**src/rtl/dmme_pkg.sv**
```systemverilog
// Shared definitions for the dmme systolic array: PE modes, data widths and
// the partial-sum drain state encoding.
package dmme_pkg;

   localparam int PSUM_W    = 16;
   localparam int ROWS_DEF  = 4;
   localparam int ACC_W_DEF = 32;

   typedef enum logic [1:0] {
      PE_MODE_IDLE  = 2'd0,
      PE_MODE_LOADW = 2'd1,
      PE_MODE_MAC   = 2'd2,
      PE_MODE_SHIFT = 2'd3
   } pe_mode_e;

   typedef enum logic [1:0] {
      ST_IDLE    = 2'd0,
      ST_COLLECT = 2'd1,
      ST_OUTPUT  = 2'd2
   } drain_state_e;

endpackage

```
**src/rtl/psum_drain_if.sv**
```systemverilog
// Partial-sum drain bus: psum input stream from the bottom PE plus the
// valid/ready result stream and status flags.
interface psum_drain_if #(
   parameter int ROWS  = 4,
   parameter int ACC_W = 32
);
   logic                     psum_vld;
   logic [15:0]              psum_in;
   logic                     first_tile;
   logic                     last_tile;
   logic                     out_valid;
   logic                     out_ready;
   logic [ACC_W-1:0]         out_data;
   logic [$clog2(ROWS)-1:0]  out_idx;
   logic                     busy;
   logic                     err_ovf;

   modport master (
      output psum_vld, psum_in, first_tile, last_tile, out_ready,
      input  out_valid, out_data, out_idx, busy, err_ovf
   );

   modport slave (
      input  psum_vld, psum_in, first_tile, last_tile, out_ready,
      output out_valid, out_data, out_idx, busy, err_ovf
   );
endinterface

```
**src/rtl/psum_drain_acc_buf.sv**
```systemverilog
// Accumulator register file: one write port that either overwrites with the
// sign-extended psum or adds it to the stored value, one combinational read.
module psum_acc_buf
   import dmme_pkg::*;
#(
   parameter int ROWS  = ROWS_DEF,
   parameter int ACC_W = ACC_W_DEF
) (
   input  logic                     clock,
   input  logic                     rst_n,
   input  logic                     wr_en,
   input  logic [$clog2(ROWS)-1:0]  wr_addr,
   input  logic [PSUM_W-1:0]        wr_psum,
   input  logic                     wr_first,
   input  logic [$clog2(ROWS)-1:0]  rd_addr,
   output logic [ACC_W-1:0]         rd_data
);

    logic [ACC_W-1:0] mem [ROWS];
    logic [ACC_W-1:0] ext;

    assign ext     = ACC_W'($signed(wr_psum));
    assign rd_data = mem[rd_addr];

    // Addition wraps modulo 2^ACC_W; no saturation.
    always_ff @(posedge clock or negedge rst_n) begin
        if (!rst_n) begin
            for (int i = 0; i < ROWS; i++) mem[i] <= '0;
        end else if (wr_en) begin
            mem[wr_addr] <= wr_first ? ext : (mem[wr_addr] + ext);
        end
    end

endmodule

```
**src/rtl/psum_drain.sv**
```systemverilog
// Collects ROWS partial sums per drain into the accumulator buffer and, on a
// last-tile drain, streams the accumulated results out over valid/ready.
//
//   state      | meaning
//   ST_IDLE    | waiting for the first psum of a drain
//   ST_COLLECT | writing entries 1..ROWS-1
//   ST_OUTPUT  | streaming acc[rd_idx]; incoming psums are dropped
module psum_drain
   import dmme_pkg::*;
#(
   parameter int ROWS  = ROWS_DEF,
   parameter int ACC_W = ACC_W_DEF
) (
   input  logic          clock,
   input  logic          rst_n,
   psum_drain_if.slave   bus
);

    localparam int                IDX_W    = $clog2(ROWS);
    localparam logic [IDX_W-1:0]  LAST_IDX = IDX_W'(ROWS - 1);

    drain_state_e      state_q, state_d;
    logic [IDX_W-1:0]  cnt_q, cnt_d;
    logic [IDX_W-1:0]  rd_q, rd_d;
    logic              first_q, first_d;
    logic              last_q, last_d;
    logic              ovf_q, ovf_d;
    logic              wr_en, wr_first;
    logic [IDX_W-1:0]  wr_addr;
    logic [ACC_W-1:0]  acc_rd;

    always_ff @(posedge clock or negedge rst_n) begin
        if (!rst_n) begin
            state_q <= ST_IDLE;
            cnt_q   <= '0;
            rd_q    <= '0;
            first_q <= 1'b0;
            last_q  <= 1'b0;
            ovf_q   <= 1'b0;
        end else begin
            state_q <= state_d;
            cnt_q   <= cnt_d;
            rd_q    <= rd_d;
            first_q <= first_d;
            last_q  <= last_d;
            ovf_q   <= ovf_d;
        end
    end

    always_comb begin
        state_d  = state_q;
        cnt_d    = cnt_q;
        rd_d     = rd_q;
        first_d  = first_q;
        last_d   = last_q;
        ovf_d    = ovf_q;
        wr_en    = 1'b0;
        wr_addr  = cnt_q;
        wr_first = first_q;
        case (state_q)
            ST_IDLE: begin
                // Entry 0 uses the live first_tile since the latch lands this edge.
                if (bus.psum_vld) begin
                    wr_en    = 1'b1;
                    wr_addr  = '0;
                    wr_first = bus.first_tile;
                    first_d  = bus.first_tile;
                    last_d   = bus.last_tile;
                    cnt_d    = IDX_W'(1);
                    state_d  = ST_COLLECT;
                end
            end
            ST_COLLECT: begin
                if (bus.psum_vld) begin
                    wr_en = 1'b1;
                    if (cnt_q == LAST_IDX) begin
                        cnt_d   = '0;
                        rd_d    = '0;
                        state_d = last_q ? ST_OUTPUT : ST_IDLE;
                    end else begin
                        cnt_d = cnt_q + IDX_W'(1);
                    end
                end
            end
            ST_OUTPUT: begin
                if (bus.psum_vld) ovf_d = 1'b1;
                if (bus.out_ready) begin
                    if (rd_q == LAST_IDX) begin
                        rd_d    = '0;
                        state_d = ST_IDLE;
                    end else begin
                        rd_d = rd_q + IDX_W'(1);
                    end
                end
            end
            default: state_d = ST_IDLE;
        endcase
    end

    psum_acc_buf #(
        .ROWS  (ROWS),
        .ACC_W (ACC_W)
    ) u_buf (
        .clock    (clock),
        .rst_n    (rst_n),
        .wr_en    (wr_en),
        .wr_addr  (wr_addr),
        .wr_psum  (bus.psum_in),
        .wr_first (wr_first),
        .rd_addr  (rd_q),
        .rd_data  (acc_rd)
    );

    assign bus.out_valid = (state_q == ST_OUTPUT);
    assign bus.out_data  = bus.out_valid ? acc_rd : '0;
    assign bus.out_idx   = bus.out_valid ? rd_q : '0;
    assign bus.busy      = (state_q != ST_IDLE);
    assign bus.err_ovf   = ovf_q;

endmodule

```
**src/flat_wrapper.sv**
```systemverilog
// flat-port wrapper written by rule: the top's interface ports become plain ports
module psum_drain_flat import dmme_pkg::*;
#(
   parameter int ROWS  = ROWS_DEF,
   parameter int ACC_W = ACC_W_DEF
)
  (clock, rst_n, bus_psum_vld, bus_psum_in, bus_first_tile, bus_last_tile, bus_out_ready, bus_out_valid, bus_out_data, bus_out_idx, bus_busy, bus_err_ovf);
  psum_drain_if #(.ROWS(ROWS), .ACC_W(ACC_W)) bus_i ();
  input  logic clock;
  input  logic rst_n;
  input wire logic [$bits(bus_i.psum_vld)-1:0] bus_psum_vld;
  input wire logic [$bits(bus_i.psum_in)-1:0] bus_psum_in;
  input wire logic [$bits(bus_i.first_tile)-1:0] bus_first_tile;
  input wire logic [$bits(bus_i.last_tile)-1:0] bus_last_tile;
  input wire logic [$bits(bus_i.out_ready)-1:0] bus_out_ready;
  output wire logic [$bits(bus_i.out_valid)-1:0] bus_out_valid;
  output wire logic [$bits(bus_i.out_data)-1:0] bus_out_data;
  output wire logic [$bits(bus_i.out_idx)-1:0] bus_out_idx;
  output wire logic [$bits(bus_i.busy)-1:0] bus_busy;
  output wire logic [$bits(bus_i.err_ovf)-1:0] bus_err_ovf;
  assign bus_i.psum_vld = bus_psum_vld;
  assign bus_i.psum_in = bus_psum_in;
  assign bus_i.first_tile = bus_first_tile;
  assign bus_i.last_tile = bus_last_tile;
  assign bus_i.out_ready = bus_out_ready;
  assign bus_out_valid = bus_i.out_valid;
  assign bus_out_data = bus_i.out_data;
  assign bus_out_idx = bus_i.out_idx;
  assign bus_busy = bus_i.busy;
  assign bus_err_ovf = bus_i.err_ovf;
  psum_drain #(.ROWS(ROWS), .ACC_W(ACC_W)) u_core (.clock(clock), .rst_n(rst_n), .bus(bus_i));
endmodule
```
**config.mk**
```make
export PLATFORM = ihp-sg13g2
export DESIGN_NAME = psum_drain_flat
export DESIGN_NICKNAME = d
export VERILOG_FILES = /design/src/rtl/dmme_pkg.sv /design/src/rtl/psum_drain_if.sv /design/src/rtl/psum_drain_acc_buf.sv /design/src/rtl/psum_drain.sv /design/src/flat_wrapper.sv
export SDC_FILE = /design/constraint.sdc
export NUM_CORES = 1
export LEC_CHECK = 0
export ABC_CLOCK_PERIOD_IN_PS = 2860
export BUFFER_PORTS_ARGS = -buffer_cell sg13g2_buf_4
export CORE_MARGIN = 20
export CORE_UTILIZATION = 63
export DETAILED_ROUTE_END_ITERATION = 6
export GPL_TIMING_DRIVEN = 0
export PLACE_DENSITY = 0.83
export SYNTH_ARGS = -nofsm -noshare
export SYNTH_HDL_FRONTEND = slang
export SYNTH_SLANG_ARGS = --single-unit
```
**constraint.sdc**
```tcl
create_clock -name clock -period 2.86 [get_ports clock]
set_input_delay 0.286 -clock clock [delete_from_list [all_inputs] [get_ports clock]]
set_output_delay 0.286 -clock clock [all_outputs]
set_load 0.02 [all_outputs]
```
==> impl_metrics.yaml, run 1 <==
power:
  peakVddDrop_mv: 18.7
  switching_power_mw: 6.38
  seq_power_share_pct: 27.5
  p_per_area_nw_per_um2: 633
  p_total_mw: 15.6
  clkPwrFrac_pct: 15.7
  comb_power_share_pct: 56.8
  switching_share_pct: 40.9
  p_int_mw: 9.22
  p_leak_nw: 543
sta:
  setup_violations: 88
  setup_ws_ps: -239
  max_freq_mhz: 323
  final.setup.tns_ps: -7320
  hold_viol_final: 0
  finalCritPeriodShare_pct: 108
  finalMaxSlewViolations: 0
  finalCriticalPeriod_ps: 3100
  worstMarginPinSlew_ps: 535
  rsz0062_at_grt: "true"
  skew_ps: 17.8
  hold_ws_ps: 109
  fanout_violations: 1
  slew-limit-headroom_pct: 78.6
final_layout:
  area_growth_pct: 28.5
  drive_gt1_share_pct: 17.6
  finalNonFillerCells: 1749
  final_nets: 1764
  diodes: 0
placement:
  placed_cells: 1537
  place_hpwl_um: 43700
  place_congestion: 0.583
  io_buffers: 55
critical_path:
  crit_arrival_ps: 3360
  worstPathRequired_ps: 3120
  rr_worst_depth: 23
  critPathCaptureType: "register"
  cp_max_fo: 8
  path_class: "register to register"
  start_kind: "register"
  crit_start: "u_core.state_q[1]"
  r2r-end: "u_core.u_buf.mem[125]"
  rrSetupSlack_ps: -240
  reg2reg_from: "u_core.state_q[1]"
  crit_end: "u_core.u_buf.mem[125]"
clock_network:
  clk_latency_ps: 380
  clock-sinks: 137
  clockBufferDepth: 3
  cts_tree: "done"
  cts_buffers: 49
  clk_pin_slew_worst_paths_ps: 30
  cts.htree.levels: 5
  hold_buffers: 0
  root_buffer: "buf_8"
drt:
  vias_per_cell: 7.84
  drtIter0Drc: 1657
  dr.pass1.iters: 5
  wirelength_um: 65900
  post-route-drc-count: 0
  ant_nets: 0
  vias: 13700
  wl_per_cell_um: 37.7
grt:
  first_global_vias: 12100
  antenna_found_initial: 0
  grt_usage_pct: 17.7
  grt_pass1_wl_um: 91000
  grt_overflow: 0
  grt_max_degree: 17
logic_synthesis:
  netlist_area_um2: 19200
  yosys_warnings: 1
  yosysSeqAreaShare_pct: 35.0
  synthTopCellsByCount: "175 x o21ai_1, 163 x nand2_1, 137 x dfrbpq_1"
  synth_top_area_share_pct: 35.0
  synth.distinct_cells: 36
  avgSynthCellArea_um2: 14.1
  synth_seq_cells: 137
  syn_nets: 1380
  synth_most_common_cell: "o21ai_1"
  synthCells: 1358
  ys_top_cells_by_area: "dfrbpq_1 35%, o21ai_1 8.3%, mux4_1 6.6%, nand2_1 6.2%, buf_1 3.8%"
  synth_area_leader_cell: "dfrbpq_1"
  synth_ff_type: "dfrbpq_1"
floorplan:
  std_cell_rows: 45
  core_um2: 29600
  die_h_um: 214
  dieArea_um2: 46000
  n_tap_cell: 0
  die_w_um: 214
  num_io_pins: 59
  start_util_pct: 64.7
status:
  violations: "fanout limit, setup timing"
  status: "finished with violations"
run:
  drv_cap: 0
worst_hold_path:
  whs_path_depth: 2
  hp-class: "input pin to register"
## metal layers
layer	vias to the layer above	global-route usage [%]	wire length, um
Metal1	5766	-	-
Metal2	6222	39.7	25500
Metal3	1574	27.8	27400
Metal4	145	3.93	11300
Metal5	-	0.949	1650
## per-stage QoR
stage / area, um^2 / util (%) / setup WS [ps]
2_1_floorplan: 19200 / - / 333
3_3_place_gp: 20000 / 67.4 / -550
3_5_place_dp: 20900 / 70.4 / -1420
4_1_cts: 23700 / 79.9 / -29.8
5_1_grt: 24600 / 83.1 / -418
6_report: 24600 / 83.1 / -239
## cell type report
| type | count | area [um^2] |
|---|---|---|
| Fill cell | 1027 | 5000 |
| Multi-Input combinational cell | 1051 | 11400 |
| Sequential cell | 137 | 6720 |
| Clock inverter | 9 | 49.0 |
| Timing Repair Buffer | 340 | 3550 |
| Buffer | 120 | 1140 |
| Clock buffer | 49 | 1500 |
| Inverter | 43 | 249 |
## logic make-up (layout without fill, tap and decap cells)
kind of cell              count (synthesis)  after routing  synth area share (%)
DFF                                     137            137                  35.0
buffers and inverters                   170            561                  6.69
and+or+nand+nor                         605            605                  27.8
AOI/OAI and AO/OA                       352            352                  18.6
muxes                                    68             68                  9.87
xor gates and xnor gates                 26             26                  1.97
## power by group through the flow
stage	clock network [mW]	registers (mW)	logic [mW]
2_1_floorplan	0	4.09	4.70
3_3_place_gp	0	4.21	6.20
3_5_place_dp	0	4.24	6.64
4_1_cts	2.40	4.23	7.53
5_1_grt	2.51	4.33	9.26
6_report	2.45	4.29	8.87
## worst min-delay path by stage
stage,slack (ps),from,endpoint
2_1_floorplan,270,u_core.u_buf.mem[65],u_core.u_buf.mem[65]
3_3_place_gp,270,u_core.bus.err_ovf,u_core.bus.err_ovf
3_5_place_dp,280,u_core.bus.err_ovf,u_core.bus.err_ovf
4_1_cts,80,bus_out_ready,u_core.rd_q[0]
5_1_grt,90,bus_psum_vld,u_core.bus.err_ovf
6_report,110,bus_psum_vld,u_core.bus.err_ovf
## sequential cells by signal, indices dropped and copies added (netlist names)
name,flops
u_core.bus.err_ovf,1
u_core.state_q,2
u_core.rd_q,2
u_core.last_q,1
u_core.u_buf.mem,128
u_core.first_q,1
u_core.cnt_q,2
## cell usage in the layout (no fill, tap or decap), drive strengths merged, types with 35 or more instances in the layout
cell type	Yosys	layout
and2	75	75
a22oi	58	58
nand2	163	163
dfrbpq	137	137
inv	43	52
nand3	66	66
mux2	35	35
a21oi	65	65
o21ai	175	175
nor2	101	101
buf	127	509
## what timing repair did
item / CTS / global route
pin swaps: 43 / 84
gates resized for setup: 137 / 77
endpoints found under the setup margin: 133 / 118
setup buffers: 84 / 92
## critical path, cell delays in order, from the launching register on
cell      delay, ps
dfrbpq_2        220
nor2b_2          80
buf_8           100
buf_16           80
a21oi_2         150
buf_2           130
a22oi_1          60
buf_2           100
nand3_1          60
nand4_1         280
buf_1           140
buf_1            70
a22oi_1         140
nor2b_2          90
or4_1           210
buf_8            90
buf_16           70
a221oi_1        130
buf_2           170
buf_1           100
a21oi_1          90
a221oi_1        120
buf_2           170
mux2_1          110
Power figures use the tool's default switching activity.
==> inputs of run 2 (changes only) <==
--- a/config.mk
+++ b/config.mk
@@ -8,10 +8,10 @@
 export ABC_CLOCK_PERIOD_IN_PS = 2860
 export BUFFER_PORTS_ARGS = -buffer_cell sg13g2_buf_4
 export CORE_MARGIN = 20
-export CORE_UTILIZATION = 63
+export CORE_UTILIZATION = 40
 export DETAILED_ROUTE_END_ITERATION = 6
 export GPL_TIMING_DRIVEN = 0
-export PLACE_DENSITY = 0.83
+export MAX_ROUTING_LAYER = Metal4
 export SYNTH_ARGS = -nofsm -noshare
 export SYNTH_HDL_FRONTEND = slang
 export SYNTH_SLANG_ARGS = --single-unit
==> impl_metrics.yaml, run 2 (same netlist as run 1, synthesis figures left out) <==
status:
  status: "finished with violations"
  violations: "fanout limit, setup timing"
placement:
  place_congestion: 0.624
  io_buffers: 55
  place_hpwl_um: 46700
  placedInstanceArea_um2: 20900
final_layout:
  nFillCells: 2693
  diodes: 0
  fin_area_um2: 24500
  drive_gt1_share_pct: 16.3
  layout_common_cells: "257 x buf_1, 175 x o21ai_1, 160 x nand2_1"
  largest_register_ffs: 128
  final_common_cell: "buf_1"
  area_growth_pct: 27.6
  final_nets: 1744
  largest_register: "u_core.u_buf.mem"
worst_hold_path:
  whs_path_depth: 2
  hp-class: "input pin to register"
  holdPathEnd: "u_core.last_q"
  min_from: "bus_last_tile"
sta:
  finalCritPeriodShare_pct: 103
  fanout_violations: 1
  skew_ps: 13.7
  setup_violations: 30
  finalCriticalPeriod_ps: 2950
  slew-limit-headroom_pct: 79.9
  finalMaxSlewViolations: 0
  setup_ws_ps: -85.9
  worstMarginPinSlew_ps: 503
  hold_viol_final: 0
  max_freq_mhz: 339
  rsz0062_at_grt: "true"
  hold_ws_ps: 107
floorplan:
  n_tap_cell: 0
  start_util_pct: 40.7
  dieArea_um2: 67000
  die_h_um: 259
  std_cell_rows: 57
  num_io_pins: 59
  die_w_um: 259
  core_um2: 47100
clock_network:
  root_buffer: "buf_8"
  clk_pin_slew_worst_paths_ps: 30
  clock-sinks: 137
  hold_buffers: 0
  cts_tree: "done"
  clockBufferDepth: 3
  cts_buffers: 49
  clk_latency_ps: 380
  cts.htree.levels: 5
critical_path:
  path_class: "register to register"
  critPathCaptureType: "register"
  worstPathRequired_ps: 3110
  crit_start: "u_core.state_q[1]"
  reg2reg_from: "u_core.state_q[1]"
  crit_arrival_ps: 3200
  start_kind: "register"
  r2r-end: "u_core.u_buf.mem[29]"
  rr_worst_depth: 22
  cp_max_fo: 7
  rrSetupSlack_ps: -90
drt:
  ant_nets: 0
  drtIter0Drc: 1310
  wirelength_um: 62900
  dr.pass1.iters: 5
  vias: 12500
  vias_per_cell: 7.24
  wl_per_cell_um: 36.4
  post-route-drc-count: 0
grt:
  grt_overflow: 0
  first_global_vias: 11800
  grt_pass1_wl_um: 91500
  grt_max_degree: 17
  antenna_found_initial: 0
  grt_usage_pct: 16.9
power:
  p_per_area_nw_per_um2: 619
  p_leak_nw: 1580
  peakVddDrop_mv: 9.89
run:
  drv_cap: 0
run 2: changes by cell type in the layout (fill, tap and decap cells not counted), moves of 3 or more:
cell	previous run	this run
buf_2	79	67
buf_1	265	257
buf_8	66	62
nor4_1	10	14
nor4_2	11	7
buf_16	18	21
run 2: area by class of cell:
class	instances	area, um^2	area share [%]
Timing Repair Buffer	320	3430	14.0
Clock inverter	9	49.0	0.200
Clock buffer	49	1500	6.15
Multi-Input combinational cell	1051	11400	46.5
Buffer	120	1150	4.70
Sequential cell	137	6720	27.5
Inverter	43	247	1.01
run 2: worst max-delay path by stage:
stage                                 end  cells after the start
global placement    u_core.u_buf.mem[109]                     16
floorplan            u_core.u_buf.mem[57]                     16
global route         u_core.u_buf.mem[25]                     21
CTS                  u_core.u_buf.mem[89]                     20
detailed placement  u_core.u_buf.mem[109]                     23
finish               u_core.u_buf.mem[29]                     22
run 2: per-layer routing:
| metal | up-vias | track usage (%) | wire length (um) |
|---|---|---|---|
| Metal1 | 5741 | - | - |
| Metal2 | 5970 | 29.0 | 28700 |
| Metal3 | 803 | 19.8 | 28600 |
| Metal4 | 0 | 1.02 | 5580 |
| Metal5 | - | - | 0 |
run 2: stage by stage:
step	setup WS (ps)	cells	power, mW	setup TNS, ps	utilization, %
2_1_floorplan	333	1358	8.79	0	-
3_3_place_gp	-656	1413	10.6	-45400	42.4
3_5_place_dp	-1580	1537	11.0	-133890	44.3
4_1_cts	-31.8	1690	14.2	-146	50.6
5_1_grt	-200	1729	15.8	-6800	52.0
6_report	-85.9	1729	15.1	-1220	52.0
run 2: what timing repair did:
action | CTS | global route
hold endpoints to repair | 0 | 0
setup buffers | 99 | 50
setup endpoints to repair | 132 | 111
pin swaps | 42 | 69
gates resized for setup | 133 | 66
run 2: critical path, cell delays in order, from the launching register on:
cell and delay (ps):
dfrbpq_2 200, nor2b_2 70, buf_8 90, buf_16 70, buf_16 70, buf_16 70
buf_1 90, a21oi_2 80, o21ai_1 120, nand4_1 80, nand4_1 270, a221oi_1 260
buf_2 150, buf_8 80, o21ai_1 50, nand3b_1 180, a221oi_1 180, buf_2 150
buf_1 90, a21oi_2 50, a221oi_1 160, buf_2 150, mux2_1 100
run 2: where the power goes:
part | internal (mW) | switching, mW | total [mW]
sequential | 3.80 | 0.436 | 4.24
clock | 1.67 | 0.768 | 2.44
combinational | 3.65 | 4.80 | 8.45
total | 9.12 | 6.00 | 15.1
==> inputs of run 3 (changes only) <==
--- a/config.mk
+++ b/config.mk
@@ -7,11 +7,14 @@
 export LEC_CHECK = 0
 export ABC_CLOCK_PERIOD_IN_PS = 2860
 export BUFFER_PORTS_ARGS = -buffer_cell sg13g2_buf_4
+export CAP_MARGIN = 20
 export CORE_MARGIN = 20
 export CORE_UTILIZATION = 40
 export DETAILED_ROUTE_END_ITERATION = 6
 export GPL_TIMING_DRIVEN = 0
 export MAX_ROUTING_LAYER = Metal4
+export SLEW_MARGIN = 15
 export SYNTH_ARGS = -nofsm -noshare
 export SYNTH_HDL_FRONTEND = slang
+export SYNTH_HIERARCHICAL = 1
 export SYNTH_SLANG_ARGS = --single-unit
==> impl_metrics.yaml, run 3 <==
floorplan:
  std_cell_rows: 54
  num_io_pins: 59
  die_h_um: 248
  core_um2: 42300
  dieArea_um2: 61300
  die_w_um: 248
  start_util_pct: 40.7
  n_tap_cell: 0
drt:
  post-route-drc-count: 0
  vias: 9378
  drtIter0Drc: 525
  wl_per_cell_um: 33.6
  wl_metal3_um: 20300
  route.metal4.wl_um: 2400
  ant_nets: 0
  wirelength_um: 45700
  dr.pass1.iters: 5
  vias_per_cell: 6.89
  wl_metal2_um: 22900
logic_synthesis:
  synthTopCellsByCount: "149 x o21ai_1, 137 x dfrbpq_1, 136 x nand2_1"
  synth_most_common_cell: "o21ai_1"
  synthCells: 1035
  syn_nets: 1057
  yosys_warnings: 5
  ys_top_cells_by_area: "dfrbpq_1 39%, mux4_1 14%, o21ai_1 7.8%, nand2_1 5.7%, and2_1 3.2%"
  synth_ff_type: "dfrbpq_1"
  synth.distinct_cells: 40
  synth_area_leader_cell: "dfrbpq_1"
  avgSynthCellArea_um2: 16.7
  synth_top_area_share_pct: 38.9
  yosysSeqAreaShare_pct: 38.9
  netlist_area_um2: 17200
  synth_seq_cells: 137
sta:
  rsz0062_at_grt: "true"
  max_freq_mhz: 351
  hold_viol_final: 0
  finalMaxSlewViolations: 0
  setup_ws_ps: 13.2
  worstMarginPinSlew_ps: 484
  final.setup.tns_ps: 0
  skew_ps: 9.86
  finalCritPeriodShare_pct: 99.5
  finalCriticalPeriod_ps: 2850
  fanout_violations: 1
  slew-limit-headroom_pct: 80.7
  setup_violations: 0
critical_path:
  cp_max_fo: 8
  path_class: "register to register"
  slowest_stage: "mux4_1"
  start_kind: "register"
  worstPathRequired_ps: 3110
  crit_chain: "buf_8 -> nand2b_2 -> nor2_2 -> buf_2 -> nor2b_2 -> buf_16 -> buf_16 -> buf_16 -> buf_1 -> mux4_1 -> or2_1 -> o21ai_1 -> or2_1 -> o21ai_1 -> and2_1 -> buf_1 -> a21oi_2 -> buf_2 -> nor3_1 -> a21oi_1 -> o21ai_1 -> buf_2 -> mux2_1"
  critPathCaptureType: "register"
  crit_path_max_incr_delay_ps: 260
  crit_arrival_ps: 3100
clock_network:
  root_buffer: "buf_8"
  clockBufferDepth: 3
  clk_latency_ps: 370
  clock-sinks: 137
  cts_buffers: 49
  clk_pin_slew_worst_paths_ps: 20
  hold_buffers: 0
  cts_tree: "done"
  cts.htree.levels: 5
placement:
  place_congestion: 0.593
  io_buffers: 52
  dp_slack_ps: -1690
  place_hpwl_um: 33400
final_layout:
  final_nets: 1376
  area_growth_pct: 25.5
  largest_register_ffs: 128
  seq_area_um2: 6710
  diodes: 0
  nFillCells: 2383
  drive_gt1_share_pct: 17.2
  largest_register: "u_core/u_buf/mem"
  layout_common_cells: "241 x buf_1, 149 x o21ai_1, 136 x dfrbpq_1"
  final_common_cell: "buf_1"
  multiInputGateArea_um2: 9470
worst_hold_path:
  hp-class: "input pin to register"
power:
  comb_power_share_pct: 51.1
  switching_power_mw: 4.84
  p_total_mw: 13.6
  p_leak_nw: 1450
  peakVddDrop_mv: 16.2
  clkPwrFrac_pct: 17.7
  p_int_mw: 8.73
  switching_share_pct: 35.7
  seq_power_share_pct: 31.2
  p_per_area_nw_per_um2: 627
status:
  violations: "fanout limit"
  status: "finished with violations"
grt:
  grt_overflow: 0
  grt_max_degree: 17
  grt_usage_pct: 13.3
  antenna_found_initial: 0
  grt_pass1_wl_um: 67700
  first_global_vias: 9155
run:
  drv_cap: 0
[run 3: changes by cell type in the layout (fill, tap and decap cells not counted), sizes merged, moves of 19 or more]
| cell | delta |
|---|---|
| nor2 | -44 |
| nand2 | -26 |
| nand3 | -29 |
| o21ai | -26 |
| a22oi | -55 |
| nand2b | -19 |
| buf | -76 |
| mux4 | +30 |
[run 3: kinds of logic after synthesis]
group,Yosys count,share of synthesized area [%]
AO/OA/AOI/OAI,243,14.1
XOR/XNOR,36,3.03
buffers and inverters,125,7.44
flip-flops,137,38.9
multiplexers,82,15.9
AND/OR/NAND/NOR,412,20.6
[run 3: power by group through the flow]
stage / logic [mW] / registers, mW / clock network (mW)
global route: 7.45 / 4.30 / 2.51
detailed placement: 5.88 / 4.25 / 0
CTS: 6.40 / 4.23 / 2.41
finish: 6.93 / 4.24 / 2.41
global placement: 5.58 / 4.22 / 0
floorplan: 4.39 / 4.13 / 0
[run 3: path summary, 6_finish.rpt]
check / start / endpoint / slack (ps) / cells after the start
max: u_core/state_q[1] / u_core/u_buf/mem[93] / 10 / 23
min: bus_psum_vld / u_core/state_q[0] / 110 / 3
max in group asynchronous: rst_n / u_core/u_buf/mem[63] / 1750 / 5
min in group asynchronous: rst_n / u_core/u_buf/mem[88] / 340 / 2
min reg2reg: u_core/bus.err_ovf / u_core/bus.err_ovf / 280 / 1
max reg2reg: u_core/state_q[1] / u_core/u_buf/mem[93] / 10 / 23
[run 3: area by class of cell]
type	instances	area share (%)
plain buffers	87	4.58
clock buffers	49	6.95
clock inverters	9	0.226
inverters	27	0.704
multi-input cells	773	43.7
flip-flops and latches	137	31.0
repair buffers	279	12.8
[run 3: what timing repair did]
item                                    CTS  global route
setup buffers                            99            49
endpoints found under the setup margin  128           113
gates resized for setup                  53            55
pin swaps                                30            61
endpoints found under the hold margin     0             0
[run 3: critical path: cells and delay by family, from the launching register on]
kind            cells  cell delay [ps]
buf+inv             9              880
compound gates      5              560
flops               1              190
mux                 2              360
simple gates        7              740
[run 3: through the flow]
stage / hold slack [ps] / std cells / instance area, um^2 / util (%)
6_report: 112 / 1361 / 21600 / 51.1
5_1_grt: 86.4 / 1361 / 21600 / 51.1
4_1_cts: 90.3 / 1327 / 21200 / 50.1
3_5_place_dp: 278 / 1177 / 18700 / 44.1
3_3_place_gp: 276 / 1087 / 18000 / 42.5
2_1_floorplan: 272 / 1035 / 17200 / -
[run 3: per-layer routing]
| layer | track usage (%) | up-vias | share of wire [%] |
|---|---|---|---|
| Metal5 | - | - | 0 |
| Metal4 | 0.342 | 0 | 5.3 |
| Metal3 | 15.6 | 372 | 45 |
| Metal2 | 23.5 | 4488 | 50 |
| Metal1 | - | 4518 | - |
